[src/rtl/rcas_acc_16bit_pkg.sv]
//------------------------------------------------------------------------------
// rcas_acc_16bit_pkg
//
// Purpose : Shared definitions for the 16-bit ripple-carry add/subtract
//           accumulator. Holds the datapath width, the default operand-count
//           width, the controller state encoding and the signed-overflow
//           helper used by the accumulator.
//
// Contents: WIDTH       - datapath width, fixed at 16 by the adder
//           LEN_W_DEF   - default width of the operand-count input
//           state_t     - IDLE / RUN / DONE controller states
//           op_overflow - two's-complement overflow test for one operation
//------------------------------------------------------------------------------
package rcas_acc_16bit_pkg;

    localparam int WIDTH     = 16;
    localparam int LEN_W_DEF = 4;

    // Encoding 2'd3 is unused; the controller steers it back to ST_IDLE.
    typedef enum logic [1:0] {
        ST_IDLE = 2'd0,
        ST_RUN  = 2'd1,
        ST_DONE = 2'd2
    } state_t;

    // Signed overflow from the sign bits alone: an add overflows when both
    // operands share a sign that the result does not; a subtract overflows
    // when the operand signs differ and the result's sign leaves the
    // minuend's sign.
    function automatic logic op_overflow(
        input logic a_msb,
        input logic b_msb,
        input logic r_msb,
        input logic sub
    );
        logic w_sign_cond;
        w_sign_cond = sub ? (a_msb != b_msb) : (a_msb == b_msb);
        return w_sign_cond && (r_msb != a_msb);
    endfunction

endpackage : rcas_acc_16bit_pkg

[src/rtl/rcas_acc_16bit_if.sv]
//------------------------------------------------------------------------------
// rcas_acc_16bit_if
//
// Purpose : Bundles the command, operand-stream and result-stream signals of
//           the accumulator into one interface.
//
// Signals : start     - begin a new accumulation (honoured only when idle)
//           len       - number of operands in the sequence, taken with start
//           in_valid  - operand present on in_data / in_sub
//           in_ready  - accumulator can take an operand this cycle
//           in_data   - operand
//           in_sub    - 0: acc + in_data, 1: acc - in_data
//           out_valid - final result presented on acc / c_out / ovf / zero
//           out_ready - consumer takes the result
//           acc       - accumulator value
//           c_out     - carry of the latest operation (subtract: 1 = no borrow)
//           ovf       - sticky signed overflow over the sequence
//           zero      - acc == 0
//
// Modports: master - the side that issues commands and operands
//           slave  - the accumulator
//------------------------------------------------------------------------------
interface rcas_acc_16bit_if #(
    parameter int LEN_W = rcas_acc_16bit_pkg::LEN_W_DEF
);
    import rcas_acc_16bit_pkg::*;

    logic             start;
    logic [LEN_W-1:0] len;
    logic             in_valid;
    logic             in_ready;
    logic [WIDTH-1:0] in_data;
    logic             in_sub;
    logic             out_valid;
    logic             out_ready;
    logic [WIDTH-1:0] acc;
    logic             c_out;
    logic             ovf;
    logic             zero;

    modport master (
        output start, len, in_valid, in_data, in_sub, out_ready,
        input  in_ready, out_valid, acc, c_out, ovf, zero
    );

    modport slave (
        input  start, len, in_valid, in_data, in_sub, out_ready,
        output in_ready, out_valid, acc, c_out, ovf, zero
    );

endinterface : rcas_acc_16bit_if

[src/rtl/rcas_16bit.sv]
//------------------------------------------------------------------------------
// rcas_16bit
//
// Purpose : 16-bit ripple-carry adder/subtractor. With i_sel = 0 it returns
//           i_a + i_b; with i_sel = 1 it returns i_a - i_b, formed as
//           i_a + ~i_b + 1. The result wraps modulo 2^16.
//
// Ports   : i_a    in  16  first operand (accumulator side)
//           i_b    in  16  second operand
//           i_sel  in   1  0: add, 1: subtract
//           o_sum  out 16  result
//           o_cout out  1  carry out of bit 15 (subtract: 1 = no borrow)
//------------------------------------------------------------------------------
module rcas_16bit
    import rcas_acc_16bit_pkg::*;
(
    input  logic [WIDTH-1:0] i_a,
    input  logic [WIDTH-1:0] i_b,
    input  logic             i_sel,
    output logic [WIDTH-1:0] o_sum,
    output logic             o_cout
);

    logic [WIDTH-1:0] w_b_eff;

    // Conditional inversion of b; the +1 of the two's complement enters as
    // the carry into bit 0.
    assign w_b_eff = i_b ^ {WIDTH{i_sel}};

    // NOTE: blocking assignments are deliberate here: the carry variable has
    // to ripple from bit to bit within one evaluation of the block, which is
    // exactly what combinational logic means. State elements use <= instead.
    always_comb begin
        logic w_c;
        w_c   = i_sel;
        o_sum = '0;
        for (int i = 0; i < WIDTH; i++) begin
            o_sum[i] = i_a[i] ^ w_b_eff[i] ^ w_c;
            w_c      = (i_a[i] & w_b_eff[i]) | (w_c & (i_a[i] ^ w_b_eff[i]));
        end
        o_cout = w_c;
    end

endmodule : rcas_16bit

[src/rtl/rcas_acc_16bit.sv]
//------------------------------------------------------------------------------
// rcas_acc_16bit
//
// Purpose : Sequenced add/subtract accumulator. A start command clears the
//           accumulator and loads an operand count; the block then accepts
//           that many operands over a valid/ready stream, adding or
//           subtracting each one through a single rcas_16bit instance, and
//           finally presents the result until the consumer takes it.
//           Overflow is sticky across the sequence; the result wraps.
//
// Ports   : clk  in  1  clock, state changes on the rising edge
//           rst  in  1  asynchronous, active-high reset
//           bus  slave modport of rcas_acc_16bit_if (command, operand and
//                result streams plus acc / c_out / ovf / zero)
//
// Param   : LEN_W - width of the operand count; sequences run up to
//                   2^LEN_W - 1 operands. Must match the interface instance.
//------------------------------------------------------------------------------
module rcas_acc_16bit
    import rcas_acc_16bit_pkg::*;
#(
    parameter int LEN_W = LEN_W_DEF
)
(
    input  logic            clk,
    input  logic            rst,
    rcas_acc_16bit_if.slave bus
);

    // ---------------------------------------------------------------------
    // Declarations
    // ---------------------------------------------------------------------
    state_t           r_state;
    state_t           w_next_state;

    logic [WIDTH-1:0] r_acc;
    logic             r_c_out;
    logic             r_ovf;
    logic [LEN_W-1:0] r_count;

    logic [WIDTH-1:0] w_sum;
    logic             w_carry;
    logic             w_op_ovf;
    logic             w_in_ready;
    logic             w_out_valid;
    logic             w_xfer;
    logic             w_last;

    // ---------------------------------------------------------------------
    // Arithmetic: the only path that changes acc during a sequence
    // ---------------------------------------------------------------------
    rcas_16bit u_adder (
        .i_a    (r_acc),
        .i_b    (bus.in_data),
        .i_sel  (bus.in_sub),
        .o_sum  (w_sum),
        .o_cout (w_carry)
    );

    assign w_op_ovf = op_overflow(r_acc[WIDTH-1], bus.in_data[WIDTH-1],
                                  w_sum[WIDTH-1], bus.in_sub);

    // An operand moves on every edge where both sides agree.
    assign w_xfer = bus.in_valid && w_in_ready;

    // The operand being accepted is the final one of the sequence.
    assign w_last = (r_count == LEN_W'(1));

    // ---------------------------------------------------------------------
    // Controller: state register
    // ---------------------------------------------------------------------
    always_ff @(posedge clk or posedge rst) begin
        if (rst) begin
            r_state <= ST_IDLE;
        end else begin
            r_state <= w_next_state;
        end
    end

    // ---------------------------------------------------------------------
    // Controller: next-state logic
    // ---------------------------------------------------------------------
    // NOTE: the default assignment at the top of the block gives the output a
    // value on every path through the case, so no latch is inferred; it also
    // sends the unused encoding back to ST_IDLE.
    always_comb begin
        w_next_state = ST_IDLE;
        case (r_state)
            ST_IDLE: begin
                if (bus.start) begin
                    // An empty sequence has nothing to accept and goes
                    // straight to presenting the cleared result.
                    w_next_state = (bus.len == '0) ? ST_DONE : ST_RUN;
                end else begin
                    w_next_state = ST_IDLE;
                end
            end
            ST_RUN: begin
                w_next_state = (w_xfer && w_last) ? ST_DONE : ST_RUN;
            end
            ST_DONE: begin
                // start is not looked at here, so a start raised alongside
                // the result handshake is dropped.
                w_next_state = bus.out_ready ? ST_IDLE : ST_DONE;
            end
            default: begin
                w_next_state = ST_IDLE;
            end
        endcase
    end

    // ---------------------------------------------------------------------
    // Controller: outputs (Moore, from the state register only)
    // ---------------------------------------------------------------------
    always_comb begin
        w_in_ready  = 1'b0;
        w_out_valid = 1'b0;
        case (r_state)
            ST_RUN:  w_in_ready  = 1'b1;
            ST_DONE: w_out_valid = 1'b1;
            default: begin
                w_in_ready  = 1'b0;
                w_out_valid = 1'b0;
            end
        endcase
    end

    // ---------------------------------------------------------------------
    // Datapath registers
    // ---------------------------------------------------------------------
    // Outside of a start in IDLE and a transfer in RUN everything holds, so
    // the result stays readable after the consumer has taken it and until
    // the next start.
    always_ff @(posedge clk or posedge rst) begin
        if (rst) begin
            r_acc   <= '0;
            r_c_out <= 1'b0;
            r_ovf   <= 1'b0;
            r_count <= '0;
        end else begin
            case (r_state)
                ST_IDLE: begin
                    if (bus.start) begin
                        r_acc   <= '0;
                        r_c_out <= 1'b0;
                        r_ovf   <= 1'b0;
                        r_count <= bus.len;
                    end
                end
                ST_RUN: begin
                    if (w_xfer) begin
                        r_acc   <= w_sum;
                        r_c_out <= w_carry;
                        r_ovf   <= r_ovf | w_op_ovf;
                        r_count <= r_count - LEN_W'(1);
                    end
                end
                default: begin
                    r_acc   <= r_acc;
                    r_c_out <= r_c_out;
                    r_ovf   <= r_ovf;
                    r_count <= r_count;
                end
            endcase
        end
    end

    // ---------------------------------------------------------------------
    // Interface outputs
    // ---------------------------------------------------------------------
    assign bus.in_ready  = w_in_ready;
    assign bus.out_valid = w_out_valid;
    assign bus.acc       = r_acc;
    assign bus.c_out     = r_c_out;
    assign bus.ovf       = r_ovf;
    assign bus.zero      = (r_acc == '0);

endmodule : rcas_acc_16bit

[src/flat_wrapper.sv]
// flat-port wrapper written by rule: the top's interface ports become plain ports
module rcas_acc_16bit_flat import rcas_acc_16bit_pkg::*;
#(
    parameter int LEN_W = LEN_W_DEF
)
  (clk, rst, bus_start, bus_len, bus_in_valid, bus_in_data, bus_in_sub, bus_out_ready, bus_in_ready, bus_out_valid, bus_acc, bus_c_out, bus_ovf, bus_zero);
  rcas_acc_16bit_if #(.LEN_W(LEN_W)) bus_i ();
  input  logic clk;
  input  logic rst;
  input wire logic [$bits(bus_i.start)-1:0] bus_start;
  input wire logic [$bits(bus_i.len)-1:0] bus_len;
  input wire logic [$bits(bus_i.in_valid)-1:0] bus_in_valid;
  input wire logic [$bits(bus_i.in_data)-1:0] bus_in_data;
  input wire logic [$bits(bus_i.in_sub)-1:0] bus_in_sub;
  input wire logic [$bits(bus_i.out_ready)-1:0] bus_out_ready;
  output wire logic [$bits(bus_i.in_ready)-1:0] bus_in_ready;
  output wire logic [$bits(bus_i.out_valid)-1:0] bus_out_valid;
  output wire logic [$bits(bus_i.acc)-1:0] bus_acc;
  output wire logic [$bits(bus_i.c_out)-1:0] bus_c_out;
  output wire logic [$bits(bus_i.ovf)-1:0] bus_ovf;
  output wire logic [$bits(bus_i.zero)-1:0] bus_zero;
  assign bus_i.start = bus_start;
  assign bus_i.len = bus_len;
  assign bus_i.in_valid = bus_in_valid;
  assign bus_i.in_data = bus_in_data;
  assign bus_i.in_sub = bus_in_sub;
  assign bus_i.out_ready = bus_out_ready;
  assign bus_in_ready = bus_i.in_ready;
  assign bus_out_valid = bus_i.out_valid;
  assign bus_acc = bus_i.acc;
  assign bus_c_out = bus_i.c_out;
  assign bus_ovf = bus_i.ovf;
  assign bus_zero = bus_i.zero;
  rcas_acc_16bit #(.LEN_W(LEN_W)) u_core (.clk(clk), .rst(rst), .bus(bus_i));
endmodule
[config.mk]
export PLATFORM = ihp-sg13g2
export DESIGN_NAME = rcas_acc_16bit_flat
export DESIGN_NICKNAME = d
export VERILOG_FILES = /design/src/rtl/rcas_acc_16bit_pkg.sv /design/src/rtl/rcas_acc_16bit_if.sv /design/src/rtl/rcas_16bit.sv /design/src/rtl/rcas_acc_16bit.sv /design/src/flat_wrapper.sv
export SDC_FILE = /design/constraint.sdc
export NUM_CORES = 1
export LEC_CHECK = 0
export ABC_CLOCK_PERIOD_IN_PS = 2900
export BUFFER_PORTS_ARGS = -buffer_cell sg13g2_buf_2
export CAP_MARGIN = 20
export CORE_UTILIZATION = 35
export DETAILED_ROUTE_END_ITERATION = 6
export PLACE_DENSITY = 0.53
export SETUP_SLACK_MARGIN = 0.15
export SYNTH_ARGS = -nofsm -noshare
export SYNTH_HDL_FRONTEND = slang
export SYNTH_SLANG_ARGS = --single-unit
[constraint.sdc]
create_clock -name clk -period 2.9 [get_ports clk]
set_input_delay 0.145 -clock clk [delete_from_list [all_inputs] [get_ports clk]]
set_output_delay 0.145 -clock clk [all_outputs]
set_load 0.02 [all_outputs]
Word-level counts from Yosys, hierarchy flattened
Cells that the tools add are included.
Widths: inputs -> output; s select.
{"block": "classes", "eq_ne": 8, "muxes": 19, "n_reduce_logical": 8, "bitwise_logic": 82, "add_sub_neg": 1}
{"op": "$and 1x1->1", "n": 32}
{"op": "$mux 16", "n": 2}
{"op": "$pmux 16 s2", "n": 1}
{"op": "$xor 1x1->1", "n": 32}
{"op": "$or 1x1->1", "n": 17}
{"op": "$logic_not 16->1", "n": 1}
{"op": "$xor 16x16->16", "n": 1}
{"op": "$mux 2", "n": 4}
{"op": "$mux 4", "n": 2}
{"op": "$pmux 4 s2", "n": 1}
{"op": "$mux 1", "n": 6}
{"op": "$pmux 2 s3", "n": 1}
{"op": "$eq 4x1->1 const B", "n": 1}
{"op": "$logic_not 4->1", "n": 1}
{"op": "$pmux 1 s2", "n": 2}
{"op": "$sub 4x1->4 const B", "n": 1}
{"op": "$logic_and 1x1->1", "n": 3}
{"op": "$reduce_and 3->1", "n": 1}
{"op": "$eq 2x1->1 const B", "n": 1}
{"op": "$eq 2x2->1 const B", "n": 1}
{"op": "$logic_not 2->1", "n": 1}
{"op": "$ne 1x1->1", "n": 2}
{"op": "$ne 2x1->1 const B", "n": 1}
{"op": "$ne 2x2->1 const B", "n": 1}
{"op": "other kinds (2)", "n": 2}
{"block": "totals", "inputBits": 26, "reg_bits": 24}

Logic depth before layout (Yosys ltp)
Gate-level depths: netlist (run 1).
{"block": "logic_depth", "ltp_word": 38, "depth_mapped": 16, "ltp_nobuf": 12}

By module
From an unflattened synthesis (run 1), not the netlist that was laid out.
{"block": "unflattened", "hier_cells": 334, "hier_area_um2": 4453.2}
{"module": "rcas_16bit", "cells_each": 226, "n_inst": 1, "area_per_inst_um2": 2494.5}
{"module": "rcas_acc_16bit", "cells_each": 108, "n_inst": 1, "area_per_inst_um2": 1958.7}

Least setup slack after synthesis (run 1)
OpenSTA, ideal clock, no wires.
{"block": "synth_path", "path_type": "register -> register", "from": "register u_core.r_acc[1] (netlist: u_core.bus.acc[1])", "to": "register u_core.r_acc[9] (netlist: u_core.bus.acc[9])", "setup_ns": 0.119, "path_buffers": 3, "setup_slack_ns": 0.964, "t_required_ns": 2.781, "path_stages_with_launch": 16, "arrival_time_ns": 1.817, "path_cell_list": "dfrbpq_1 -> a21o_1 -> o21ai_1 -> a221oi_1 -> buf_2 -> a22oi_1 -> buf_2 -> a21o_1 -> nand3_1 -> a221oi_1 -> buf_2 -> mux2_1 -> mux2_1 -> xnor2_1 -> a21o_1 -> a21o_1"}
{"block": "synth_between", "elab_chain_cells": 20, "word_cells_on_any_way": 21, "classes_between": "2 x mux; 19 x bitwise"}
{"item": "start, declared", "line": "rcas_acc_16bit.sv:36", "source": "logic [WIDTH-1:0] r_acc;"}
{"item": "start signal, assigned", "line": "rcas_acc_16bit.sv:152", "source": "r_acc <= w_sum;"}
{"item": "start signal, assigned", "line": "rcas_acc_16bit.sv:159", "source": "r_acc <= r_acc;"}
{"item": "$xor 1x1->1", "line": "rcas_16bit.sv:39", "source": "w_c = (i_a[i] & w_b_eff[i]) | (w_c & (i_a[i] ^ w_b_eff[i]));"}
{"item": "$and 1x1->1", "line": "rcas_16bit.sv:39"}
{"item": "$or 1x1->1 *", "line": "rcas_16bit.sv:39"}
{"item": "$and 1x1->1 *", "line": "rcas_16bit.sv:39"}
{"item": "$or 1x1->1 *", "line": "rcas_16bit.sv:39"}
{"item": "$and 1x1->1 *", "line": "rcas_16bit.sv:39"}
{"item": "$or 1x1->1 *", "line": "rcas_16bit.sv:39"}
{"item": "$and 1x1->1 *", "line": "rcas_16bit.sv:39"}
{"item": "(+4 left out)"}
{"item": "$or 1x1->1 *", "line": "rcas_16bit.sv:39"}
{"item": "$and 1x1->1 *", "line": "rcas_16bit.sv:39"}
{"item": "$or 1x1->1 *", "line": "rcas_16bit.sv:39"}
{"item": "$and 1x1->1 *", "line": "rcas_16bit.sv:39"}
{"item": "$or 1x1->1 *", "line": "rcas_16bit.sv:39"}
{"item": "$xor 1x1->1 *", "line": "rcas_16bit.sv:38", "source": "o_sum[i] = i_a[i] ^ w_b_eff[i] ^ w_c;"}
{"item": "$mux 16 *", "line": "rcas_acc_16bit.sv:151", "source": "if (w_xfer) begin"}
{"item": "$pmux 16 s2 *", "line": "rcas_acc_16bit.sv:141", "source": "case (r_state)"}
Mark *: on every way between the ends. The rest lies on a longest branch, timed or not. The select of a mux whose other input is x is not followed.
A chain may end at the register's enable or synchronous reset.

Worst setup path in the final report (run 1)
{"block": "layout_path", "from": "register u_core.r_acc[0] (netlist: u_core.bus.acc[0])", "to": "register u_core.r_acc[9] (netlist: u_core.bus.acc[9])"}
{"block": "layout_between", "elab_chain_cells": 22, "word_cells_on_any_way": 23, "classes_between": "2 x mux; 21 x bitwise"}
{"item": "$xor 1x1->1", "line": "rcas_16bit.sv:39"}
{"item": "$and 1x1->1", "line": "rcas_16bit.sv:39"}
{"item": "$or 1x1->1 *", "line": "rcas_16bit.sv:39"}
{"item": "$and 1x1->1 *", "line": "rcas_16bit.sv:39"}
{"item": "$or 1x1->1 *", "line": "rcas_16bit.sv:39"}
{"item": "$and 1x1->1 *", "line": "rcas_16bit.sv:39"}
{"item": "$or 1x1->1 *", "line": "rcas_16bit.sv:39"}
{"item": "$and 1x1->1 *", "line": "rcas_16bit.sv:39"}
{"item": "(+6 left out)"}
{"item": "$or 1x1->1 *", "line": "rcas_16bit.sv:39"}
{"item": "$and 1x1->1 *", "line": "rcas_16bit.sv:39"}
{"item": "$or 1x1->1 *", "line": "rcas_16bit.sv:39"}
{"item": "$and 1x1->1 *", "line": "rcas_16bit.sv:39"}
{"item": "$or 1x1->1 *", "line": "rcas_16bit.sv:39"}
{"item": "$xor 1x1->1 *", "line": "rcas_16bit.sv:38"}
{"item": "$mux 16 *", "line": "rcas_acc_16bit.sv:151"}
{"item": "$pmux 16 s2 *", "line": "rcas_acc_16bit.sv:141"}
Marked as above.

==> key figures, run 1 <==
Status
  – Outcome: completed

Synth
  – Mux cell area share after synthesis: 2.289%
  – Post-synth top area share: 24.73%
  – Part of the Yosys area used for sequential elements: about a quarter
  – Commonest register cell after synthesis: dfrbpq_1
  – #FFs+latches synth: 24
  – Mean Syn Cell Area: 11.98 sq um
  – XOR/XNOR Fraction of Synth Area: under 10%
  – Synth area leaders: dfrbpq_1 (25%), o21ai_1 (11%), xnor2_1 (5.8%), a21oi_1 (5.3%), nand2_1 (5.2%)
  – Post-synthesis cell area: ~0.0048 sq mm
  – Post-synthesis simple-gate area fraction: 28.27%
  – Top post-synthesis cells by count: o21ai_1 (57), nand2_1 (34), buf_1 (29), nor2_1 (29), a21oi_1 (28)
  – Synth cell types: 30
  – Area fraction in compound gates after synthesis: between 20% and 30%
  – Cell count after synthesis: 397
  – Count leader, synth: o21ai_1
  – Cell taking the most area after synthesis: dfrbpq_1
  – Syn. warnings: 1
  – Largest family of logic cells by synthesized area: simple AND/OR/NAND/NOR gates
  – Net count after synthesis: 423

Timing
  – Setup_tns: 0 ns
  – Final hold violation count: 0
  – Fin crit share: 79.91%
  – Unrepaired setup endpoints after global routing: false
  – Measured slew at the worst slew-check pin: 0.3833 ns
  – Slew HR: 84.71%
  – Hold slack: 0.1312 ns
  – Max-fanout violation count: 0
  – Pins Over Slew Limit: 0
  – Fin Clk Skew: 0.008883 ns
  – Max Freq: 0.4315 GHz
  – Finish-stage setup viols: 0
  – Tmin final: 2.317 ns

Clock tree
  – Clk slew on worst S/H paths: 0.05 ns
  – Clk Latency, worst-skew pair: 0.20 ns
  – Post-CTS sizing: 0
  – Hold-fix buffers, CTS: 0
  – Clock root buffer master: buf_4
  – Post-CTS setup buffers: 0
  – Cts bufs inserted: 5
  – CTS max path bufs: 2
  – Max H-tree Level: 2
  – Clock sink count: 24
  – CTS tree: done

Place
  – Cells after DPL: between 400 and 500
  – Placed Instance Area: 0.005069 sq mm
  – GPL Wtd Cong: 0.5016
  – Post-detail-place hpwl: 8339 microns
  – Port Buf Inserts: 46

Final layout
  – Area of the multi-input gates: 0.003088 sq mm
  – Share of cells above drive strength 1: 11.74%
  – Design Area, Final: 0.005142 sq mm
  – Diodes inserted: 0
  – # fillers: 900
  – Final net count: ~470
  – Cell Count, Final, Fillers Out: 443
  – P&R area growth vs syn: 8.127%
  – Sequential cell area: 0.001176 sq mm

Routing
  – Vias: 2731
  – Remaining antenna violation count: 0
  – Wire per inst: 23.21 microns
  – WL final: 10280 microns
  – Initial DRC count: 122
  – Post-DR vias/cell: 6.165
  – First-pass detailed-route iteration total: 4
  – # DRC: 0

Worst setup path
  – Required time of the worst setup path: between 2 and 3 ns
  – Critical path capture point type: flip-flop
  – Critical Path Fanout Max: 6
  – Crit path launch type: flip-flop
  – CP Class: flip-flop to flip-flop
  – Arrival @ worst endpoint: 2.40 ns

Floorplanning
  – Top-level port count: 47
  – Well tap count: 0
  – Die area: 0.02297 sq mm
  – Starting Density: 36.10%
  – Core area: 0.01317 sq mm
  – DIE WIDTH: approximately 150 microns
  – Die Ht: 151.6 microns
  – # rows: 30

Global routing
  – Largest net degree at the start of global routing: 9
  – Vias in the first global route: 2767
  – First-pass GRT wire length: 16610 microns
  – Initial antenna violation count: 0
  – GRT overflow: 0
  – Total global-route track usage: 6.004%

Min path
  – HP Class: input pin to flip-flop

Flow run
  – Max-Cap Viols: 0

Pwr
  – Peak VDD IR: 0.003663 V
  – Overall power: roughly 0.0019 W
  – Leak pwr: 514.0 nW
  – Power density cells: between 300 and 400 mW/mm^2
==> metal layers <==
layer   track usage (%)  routed length, microns
Metal2            14.85                    5585
Metal3            9.767                    4576
Metal4                0                     119
Metal5                0                       0
==> cell type report <==
cell class                 instances  area share, %
multi-input combinational        308          60.06
sequential                        24          22.87
timing repair buffer              80          12.91
inverter                          26          2.752
clock buffer                       5          1.411
==> flip-flops by register name, summed over array words and instances, names as in the netlist <==
signal,cells
u_core.bus.c_out,1
u_core.bus.acc,16
u_core.bus.ovf,1
u_core.r_count,4
u_core.r_state,2
==> through the flow <==
step | utilization (%) | worst slack (ns)
final | 39.04 | 0.5825
after global routing | 39.04 | 0.4058
after CTS | 39.04 | 0.5673
after detailed placement | 38.48 | 0.4432
after global placement | 38.48 | 0.5518
after floorplan | - | 0.9642
==> logic make-up after synthesis <==
logic type | Yosys count
mux | 6
compound gates | 121
simple gates | 152
buf+inv | 65
xor+xnor | 29
flops | 24
==> worst max-delay path, stage by stage, from the launching register on <==
cell and delay, ns:
dfrbpq_1 0.24, nand2b_1 0.13, a21oi_1 0.09, a221oi_1 0.05, buf_1 0.13, a22oi_1 0.20
a21o_1 0.12, nand3_1 0.14, a221oi_1 0.37, mux2_1 0.25, mux2_1 0.13, xnor2_1 0.11
a21o_1 0.13, a21o_1 0.11
==> placed cells by master (no fill, tap or decap), types with 9 or more instances in the layout <==
cell type / n
o21ai_1: 57
buf_2: 46
nand2_1: 34
buf_1: 34
nor2_1: 29
a21oi_1: 28
inv_1: 26
dfrbpq_1: 24
xnor2_1: 19
a21o_1: 18
nand3_1: 18
nor2b_1: 14
nor3_1: 13
a22oi_1: 13
xor2_1: 10
nand2b_1: 9
nand3b_1: 9
==> power by group <==
group	switching (W)	internal [W]
sequential	0.0000996	0.000646
combinational	0.000602	0.000422
clock	0.0000742	0.0000637
==> final timing paths <==
path	to	slack (ns)	depth (start not counted)	startpoint
min in group asynchronous	u_core.bus.acc[15]$_DFFE_PP0P_	0.25	2	rst
worst max-delay path	u_core.bus.acc[9]$_DFFE_PP0P_	0.58	13	u_core.bus.acc[0]$_DFFE_PP0P_
max in group asynchronous	u_core.r_count[3]$_DFFE_PP0P_	2.13	4	rst
worst max register to register	u_core.bus.acc[9]$_DFFE_PP0P_	0.58	13	u_core.bus.acc[0]$_DFFE_PP0P_
worst min register to register	u_core.bus.c_out$_DFFE_PP0P_	0.29	2	u_core.bus.c_out$_DFFE_PP0P_
worst min-delay path	u_core.r_count[0]$_DFFE_PP0P_	0.13	3	bus_len[0]
(Power assumes the default switching activity.)
==> run 2: changes to the inputs <==
--- a/config.mk
+++ b/config.mk
@@ -5,7 +5,7 @@
 export SDC_FILE = /design/constraint.sdc
 export NUM_CORES = 1
 export LEC_CHECK = 0
-export ABC_CLOCK_PERIOD_IN_PS = 2900
+export ABC_CLOCK_PERIOD_IN_PS = 2400
 export BUFFER_PORTS_ARGS = -buffer_cell sg13g2_buf_2
 export CAP_MARGIN = 20
 export CORE_UTILIZATION = 35
==> constraint.sdc (replaced) <==
create_clock -name clk -period 2.4 [get_ports clk]
set_input_delay 0.12 -clock clk [delete_from_list [all_inputs] [get_ports clk]]
set_output_delay 0.12 -clock clk [all_outputs]
set_load 0.02 [all_outputs]
==> key figures, run 2 (synthesis gave the netlist of run 1 again) <==
Timing
  – Max Freq: 0.4787 GHz (+11%)
  – Fin crit share: 87.04% (+7.1 points)
  – Fin Clk Skew: 0.002443 ns (-0.006441 ns)
  – Final worst-path setup slack: 0.3111 ns (-0.2714 ns)
  – Measured slew at the worst slew-check pin: 0.2379 ns (-0.1454 ns)
  – Tmin final: 2.089 ns (-0.2286 ns)
  – Max-fanout violation count: 0 (unchanged)
  – Pins Over Slew Limit: 0 (unchanged)
  – Final hold violation count: 0 (unchanged)
  – Finish-stage setup viols: 0 (unchanged)
  – Setup_tns: 0 ns (unchanged)
  – Slew HR: 90.51% (+5.8 points)
  – Unrepaired setup endpoints after global routing: false

Final layout
  – Final net count: 474 (+0.64%)
  – Cell Count, Final, Fillers Out: 446 (+0.68%)
  – P&R area growth vs syn: 8.699%
  – Diodes inserted: 0 (unchanged)
  – Max reg flops: 16 (unchanged)
  – Sequential cell area: 0.001176 sq mm (unchanged)
  – Share of cells above drive strength 1: 12.33% (+0.59 points)
  – Most common cell after layout, fill and taps aside: o21ai_1
  – # fillers: 899 (-0.11%)
  – Area of the multi-input gates: 0.003088 sq mm (unchanged)
  – Most frequent cells in the layout: o21ai_1 (57), buf_2 (49), nand2_1 (34), buf_1 (34), nor2_1 (29)

Routing
  – Initial DRC count: 147 (+20%)
  – Remaining antenna violation count: 0 (unchanged)
  – First-pass detailed-route iteration total: 6 (+2)
  – # DRC: 0 (unchanged)
  – Wire per inst: 23.54 microns (+1.5%)
  – Post-DR vias/cell: 6.130 (-0.56%)
  – WL final: 10500 microns (+2.1%)
  – Vias: 2734 (+0.11%)

Worst setup path
  – Reg2reg path depth: 14 (+1)
  – RR Startpoint: u_core.bus.acc[2]$_DFFE_PP0P_
  – CP Class: flip-flop to flip-flop
  – Arrival @ worst endpoint: 2.17 ns (-0.23 ns)
  – Critical path origin: u_core.bus.acc[2]$_DFFE_PP0P_
  – Required time of the worst setup path: 2.48 ns (-0.50 ns)
  – Critical Path Fanout Max: 8 (+2)
  – Crit path launch type: flip-flop
  – Critical path capture point type: flip-flop

Floorplanning
  – # rows: 30 (unchanged)
  – Top-level port count: 47 (unchanged)
  – DIE WIDTH: 151.6 microns (unchanged)
  – Die area: 0.02297 sq mm (unchanged)
  – Well tap count: 0 (unchanged)
  – Die Ht: 151.6 microns (unchanged)
  – Starting Density: 36.10% (unchanged)
  – Core area: 0.01317 sq mm (unchanged)

Min path
  – Worst Min Path Start: bus_len[0]
  – Hold path cells: 3 (unchanged)
  – HP Class: input pin to flip-flop

Clock tree
  – Clk Latency, worst-skew pair: 0.19 ns (about the same)
  – Cts bufs inserted: 5 (unchanged)
  – Max H-tree Level: 2 (unchanged)
  – Hold-fix buffers, CTS: 0 (unchanged)
  – CTS tree: done
  – Clk slew on worst S/H paths: 0.05 ns (about the same)
  – Clock sink count: 24 (unchanged)
  – CTS max path bufs: 2 (unchanged)
  – Clock root buffer master: buf_4

Pwr
  – Peak VDD IR: 0.005334 V (+46%)
  – Power density cells: 450.2 mW/mm^2 (+21%)
  – Leak pwr: 512.1 nW (-0.36%)
  – Overall power: 0.002327 W (+22%)

Global routing
  – Initial antenna violation count: 0 (unchanged)
  – Total global-route track usage: 6.141% (+0.14 points)
  – Largest net degree at the start of global routing: 9 (unchanged)
  – Vias in the first global route: 2738 (-1.0%)
  – GRT overflow: 0 (unchanged)
  – First-pass GRT wire length: 16880 microns (+1.6%)

Place
  – GPL Wtd Cong: 0.4949 (-1.3%)
  – Post-detail-place hpwl: 8392 microns (+0.63%)
  – Port Buf Inserts: 46 (unchanged)
  – Pre-CTS setup slack: 0.08777 ns (-0.3554 ns)
  – Cells after DPL: 437 (-0.23%)

Flow run
  – Max-Cap Viols: 0 (unchanged)

Status
  – Outcome: completed
[run 2: changes by cell type in the layout (fill, tap and decap cells not counted), sizes merged]
cell  change
buf       +3
[run 2: per-stage QoR]
| step | hold slack [ns] | utilization, % | area, sq um |
|---|---|---|---|
| after global routing | 0.1005 | 39.24 | 5169 |
| final | 0.1035 | 39.24 | 5169 |
| after floorplan | 0.2222 | - | 4756 |
| after global placement | 0.2778 | 38.44 | 5064 |
| after CTS | 0.09370 | 39.17 | 5160 |
| after detailed placement | 0.2863 | 38.44 | 5064 |
[run 2: final timing paths]
path	slack, ns	to
max	0.31	u_core.bus.acc[9]$_DFFE_PP0P_
min	0.10	u_core.r_count[0]$_DFFE_PP0P_
max reg2reg	0.31	u_core.bus.acc[9]$_DFFE_PP0P_
min reg2reg	0.30	u_core.bus.c_out$_DFFE_PP0P_
max in group asynchronous	1.68	u_core.r_state[1]$_DFF_PP0_
min in group asynchronous	0.20	u_core.bus.c_out$_DFFE_PP0P_
[run 2: worst max-delay path, cell delays in order, from the launching register on]
cell and delay [ns]:
dfrbpq_1 0.24, buf_2 0.14, o21ai_1 0.05, nand3_1 0.10, a22oi_1 0.18, buf_1 0.14, a21o_1 0.11, nand2_1 0.06
a221oi_1 0.18, buf_2 0.14, mux2_1 0.16, mux2_1 0.12, xnor2_1 0.11, a21o_1 0.13, a21o_1 0.12
[run 2: routing by layer]
metal | track usage [%] | vias to the layer above | wire (microns)
Metal2 | 15.85 | 1219 | 5723
Metal5 | 0 | - | 4
Metal1 | - | 1469 | -
Metal3 | 9.483 | 44 | 4564
Metal4 | 0 | 2 | 209
[run 2: area by class of cell]
cell class / count / area share, %
inverter: 26 / 2.738
sequential: 24 / 22.74
clock buffer: 5 / 1.404
multi-input combinational: 308 / 59.74
timing repair buffer: 83 / 13.37
[run 2: repair_timing]
item	in CTS	in global routing
gates resized for setup	0	1
setup buffers	3	1
gates cloned	0	0
pin swaps	1	1
endpoints found under the setup margin	1	3
[run 2: power breakdown]
group          internal, W  switching (W)
clock            0.0000770      0.0000910
sequential        0.000780       0.000130
combinational     0.000522       0.000726
==> run 3: changes to the inputs <==
--- a/config.mk
+++ b/config.mk
@@ -11,6 +11,7 @@
 export CORE_UTILIZATION = 35
 export DETAILED_ROUTE_END_ITERATION = 6
 export PLACE_DENSITY = 0.53
+export REMOVE_ABC_BUFFERS = 1
 export SETUP_SLACK_MARGIN = 0.15
 export SYNTH_ARGS = -nofsm -noshare
 export SYNTH_HDL_FRONTEND = slang
==> key figures, run 3 (synthesis gave the netlist of run 1 again) <==
Pwr
  – Leak pwr: 509.9 nW (-0.43%)
  – Overall power: 0.002322 W (-0.22%)
  – Power density cells: 448.4 mW/mm^2 (-0.39%)
  – Peak VDD IR: 0.009619 V (+80%)

Final layout
  – Max reg flops: 16 (unchanged)
  – Share of cells above drive strength 1: 12.53% (+0.20 points)
  – P&R area growth vs syn: 8.890%
  – # fillers: 908 (+1.0%)
  – Final net count: 475 (+0.21%)
  – Diodes inserted: 0 (unchanged)
  – Most common cell after layout, fill and taps aside: o21ai_1
  – Most frequent cells in the layout: o21ai_1 (57), buf_2 (49), buf_1 (35)

Timing
  – Final hold violation count: 0 (unchanged)
  – Fin crit share: 86.77% (-0.27 points)
  – Max-fanout violation count: 0 (unchanged)
  – Measured slew at the worst slew-check pin: 0.2712 ns (+0.03335 ns)
  – Setup_tns: 0 ns (unchanged)
  – Slew HR: 89.18% (-1.3 points)
  – Fin Clk Skew: 0.006468 ns (+0.004025 ns)
  – Unrepaired setup endpoints after global routing: false
  – Hold slack: 0.1072 ns (+0.003743 ns)
  – Tmin final: 2.082 ns (-0.006421 ns)
  – Pins Over Slew Limit: 0 (unchanged)
  – Max Freq: 0.4802 GHz (+0.31%)
  – Finish-stage setup viols: 0 (unchanged)

Global routing
  – Vias in the first global route: 2749 (+0.40%)
  – Total global-route track usage: 6.077% (-0.064 points)
  – First-pass GRT wire length: 16900 microns (+0.13%)
  – GRT overflow: 0 (unchanged)
  – Initial antenna violation count: 0 (unchanged)
  – Largest net degree at the start of global routing: 9 (unchanged)

Floorplanning
  – # rows: 30 (unchanged)
  – Starting Density: 36.10% (unchanged)
  – Die area: 0.02297 sq mm (unchanged)
  – Die Ht: 151.6 microns (unchanged)
  – Core area: 0.01317 sq mm (unchanged)
  – Top-level port count: 47 (unchanged)
  – Well tap count: 0 (unchanged)
  – DIE WIDTH: 151.6 microns (unchanged)

Routing
  – # DRC: 0 (unchanged)
  – Max layer used: Metal4
  – WL final: 10440 microns (-0.55%)
  – Metal3 Wirelength: 4784 microns (+4.8%)
  – Wire length on Metal4: 200 microns (-4.3%)
  – First-pass detailed-route iteration total: 4 (-2)
  – Post-DR vias/cell: 6.226 (+1.6%)
  – Vias: 2783 (+1.8%)
  – Remaining antenna violation count: 0 (unchanged)
  – Wire per inst: 23.36 microns (-0.77%)
  – Metal2 Wirelength: 5458 microns (-4.6%)
  – Initial DRC count: 148 (+0.68%)

Clock tree
  – CTS tree: done
  – Cts bufs inserted: 5 (unchanged)
  – CTS max path bufs: 2 (unchanged)
  – Max H-tree Level: 2 (unchanged)
  – Clk Latency, worst-skew pair: 0.19 ns (about the same)
  – Clk slew on worst S/H paths: 0.05 ns (about the same)
  – Clock sink count: 24 (unchanged)
  – Clock root buffer master: buf_4

Worst setup path
  – Arrival @ worst endpoint: 2.17 ns (about the same)
  – Critical Path Fanout Max: 8 (unchanged)
  – CP Class: flip-flop to flip-flop
  – Critical path capture point type: flip-flop
  – Crit path launch type: flip-flop
  – Required time of the worst setup path: 2.49 ns (about the same)

Status
  – Outcome: completed

Place
  – Port Buf Inserts: 46 (unchanged)
  – GPL Wtd Cong: 0.5024 (+1.5%)
  – Post-detail-place hpwl: 8349 microns (-0.51%)

Flow run
  – Max-Cap Viols: 0 (unchanged)

Min path
  – HP Class: input pin to flip-flop
-- run 3: changes by cell type in the layout (fill, tap and decap cells not counted), sizes merged --
cell / before / now
buf: 88 / 89
-- run 3: cell type report --
class                           instances  area, sq um  area share (%)
Clock buffer                            5        72.58           1.402
Inverter                               26        141.5           2.733
Multi-Input combinational cell        308         3090           59.67
Sequential cell                        24         1176           22.70
Timing Repair Buffer                   84        698.5           13.49
-- run 3: worst max-delay path: stages, from the launching register on --
cell and delay, ns:
dfrbpq_1 0.25, buf_1 0.12, nor2b_1 0.08, o21ai_1 0.14, mux2_2 0.17, nand3b_1 0.10
a21o_1 0.12, nand2_1 0.05, a221oi_1 0.18, buf_2 0.14, mux2_1 0.16, mux2_1 0.12
xnor2_1 0.11, a21o_1 0.13, a21o_1 0.11
-- run 3: worst paths after layout --
check | start | to | slack [ns] | cells past startpoint
worst max-delay path | u_core.bus.acc[4]$_DFFE_PP0P_ | u_core.bus.acc[9]$_DFFE_PP0P_ | 0.32 | 14
worst min-delay path | bus_len[0] | u_core.r_count[0]$_DFFE_PP0P_ | 0.11 | 3
min in group asynchronous | rst | u_core.bus.acc[14]$_DFFE_PP0P_ | 0.29 | 2
max in group asynchronous | rst | u_core.bus.acc[3]$_DFFE_PP0P_ | 1.57 | 4
worst min register to register | u_core.bus.c_out$_DFFE_PP0P_ | u_core.bus.c_out$_DFFE_PP0P_ | 0.30 | 2
worst max register to register | u_core.bus.acc[4]$_DFFE_PP0P_ | u_core.bus.acc[9]$_DFFE_PP0P_ | 0.32 | 14
-- run 3: report_power, final --
part / internal (W) / switching (W)
clock: 0.0000770 / 0.0000899
sequential: 0.000781 / 0.000138
combinational: 0.000523 / 0.000713
total: 0.00138 / 0.000941
-- run 3: per-layer routing --
metal | vias to the layer above | global-route usage [%]
Metal5 | - | 0
Metal1 | 1475 | -
Metal3 | 59 | 9.782
Metal2 | 1249 | 15.16
Metal4 | 0 | 0
-- run 3: per-stage QoR --
step	setup WS (ns)	util (%)	instance area, sq um	instances
floorplan	0.2549	-	4405	358
global placement	0.1919	38.61	5086	440
detailed placement	0.1639	38.61	5086	440
CTS	0.2199	39.16	5158	445
global route	0.1578	39.31	5178	447
finish	0.3175	39.31	5178	447
-- run 3: timing repair --
item                                    CTS  global route
setup buffers                             0             2
hold buffers                              0             0
resized for setup                         0             1
endpoints found under the setup margin    0             3
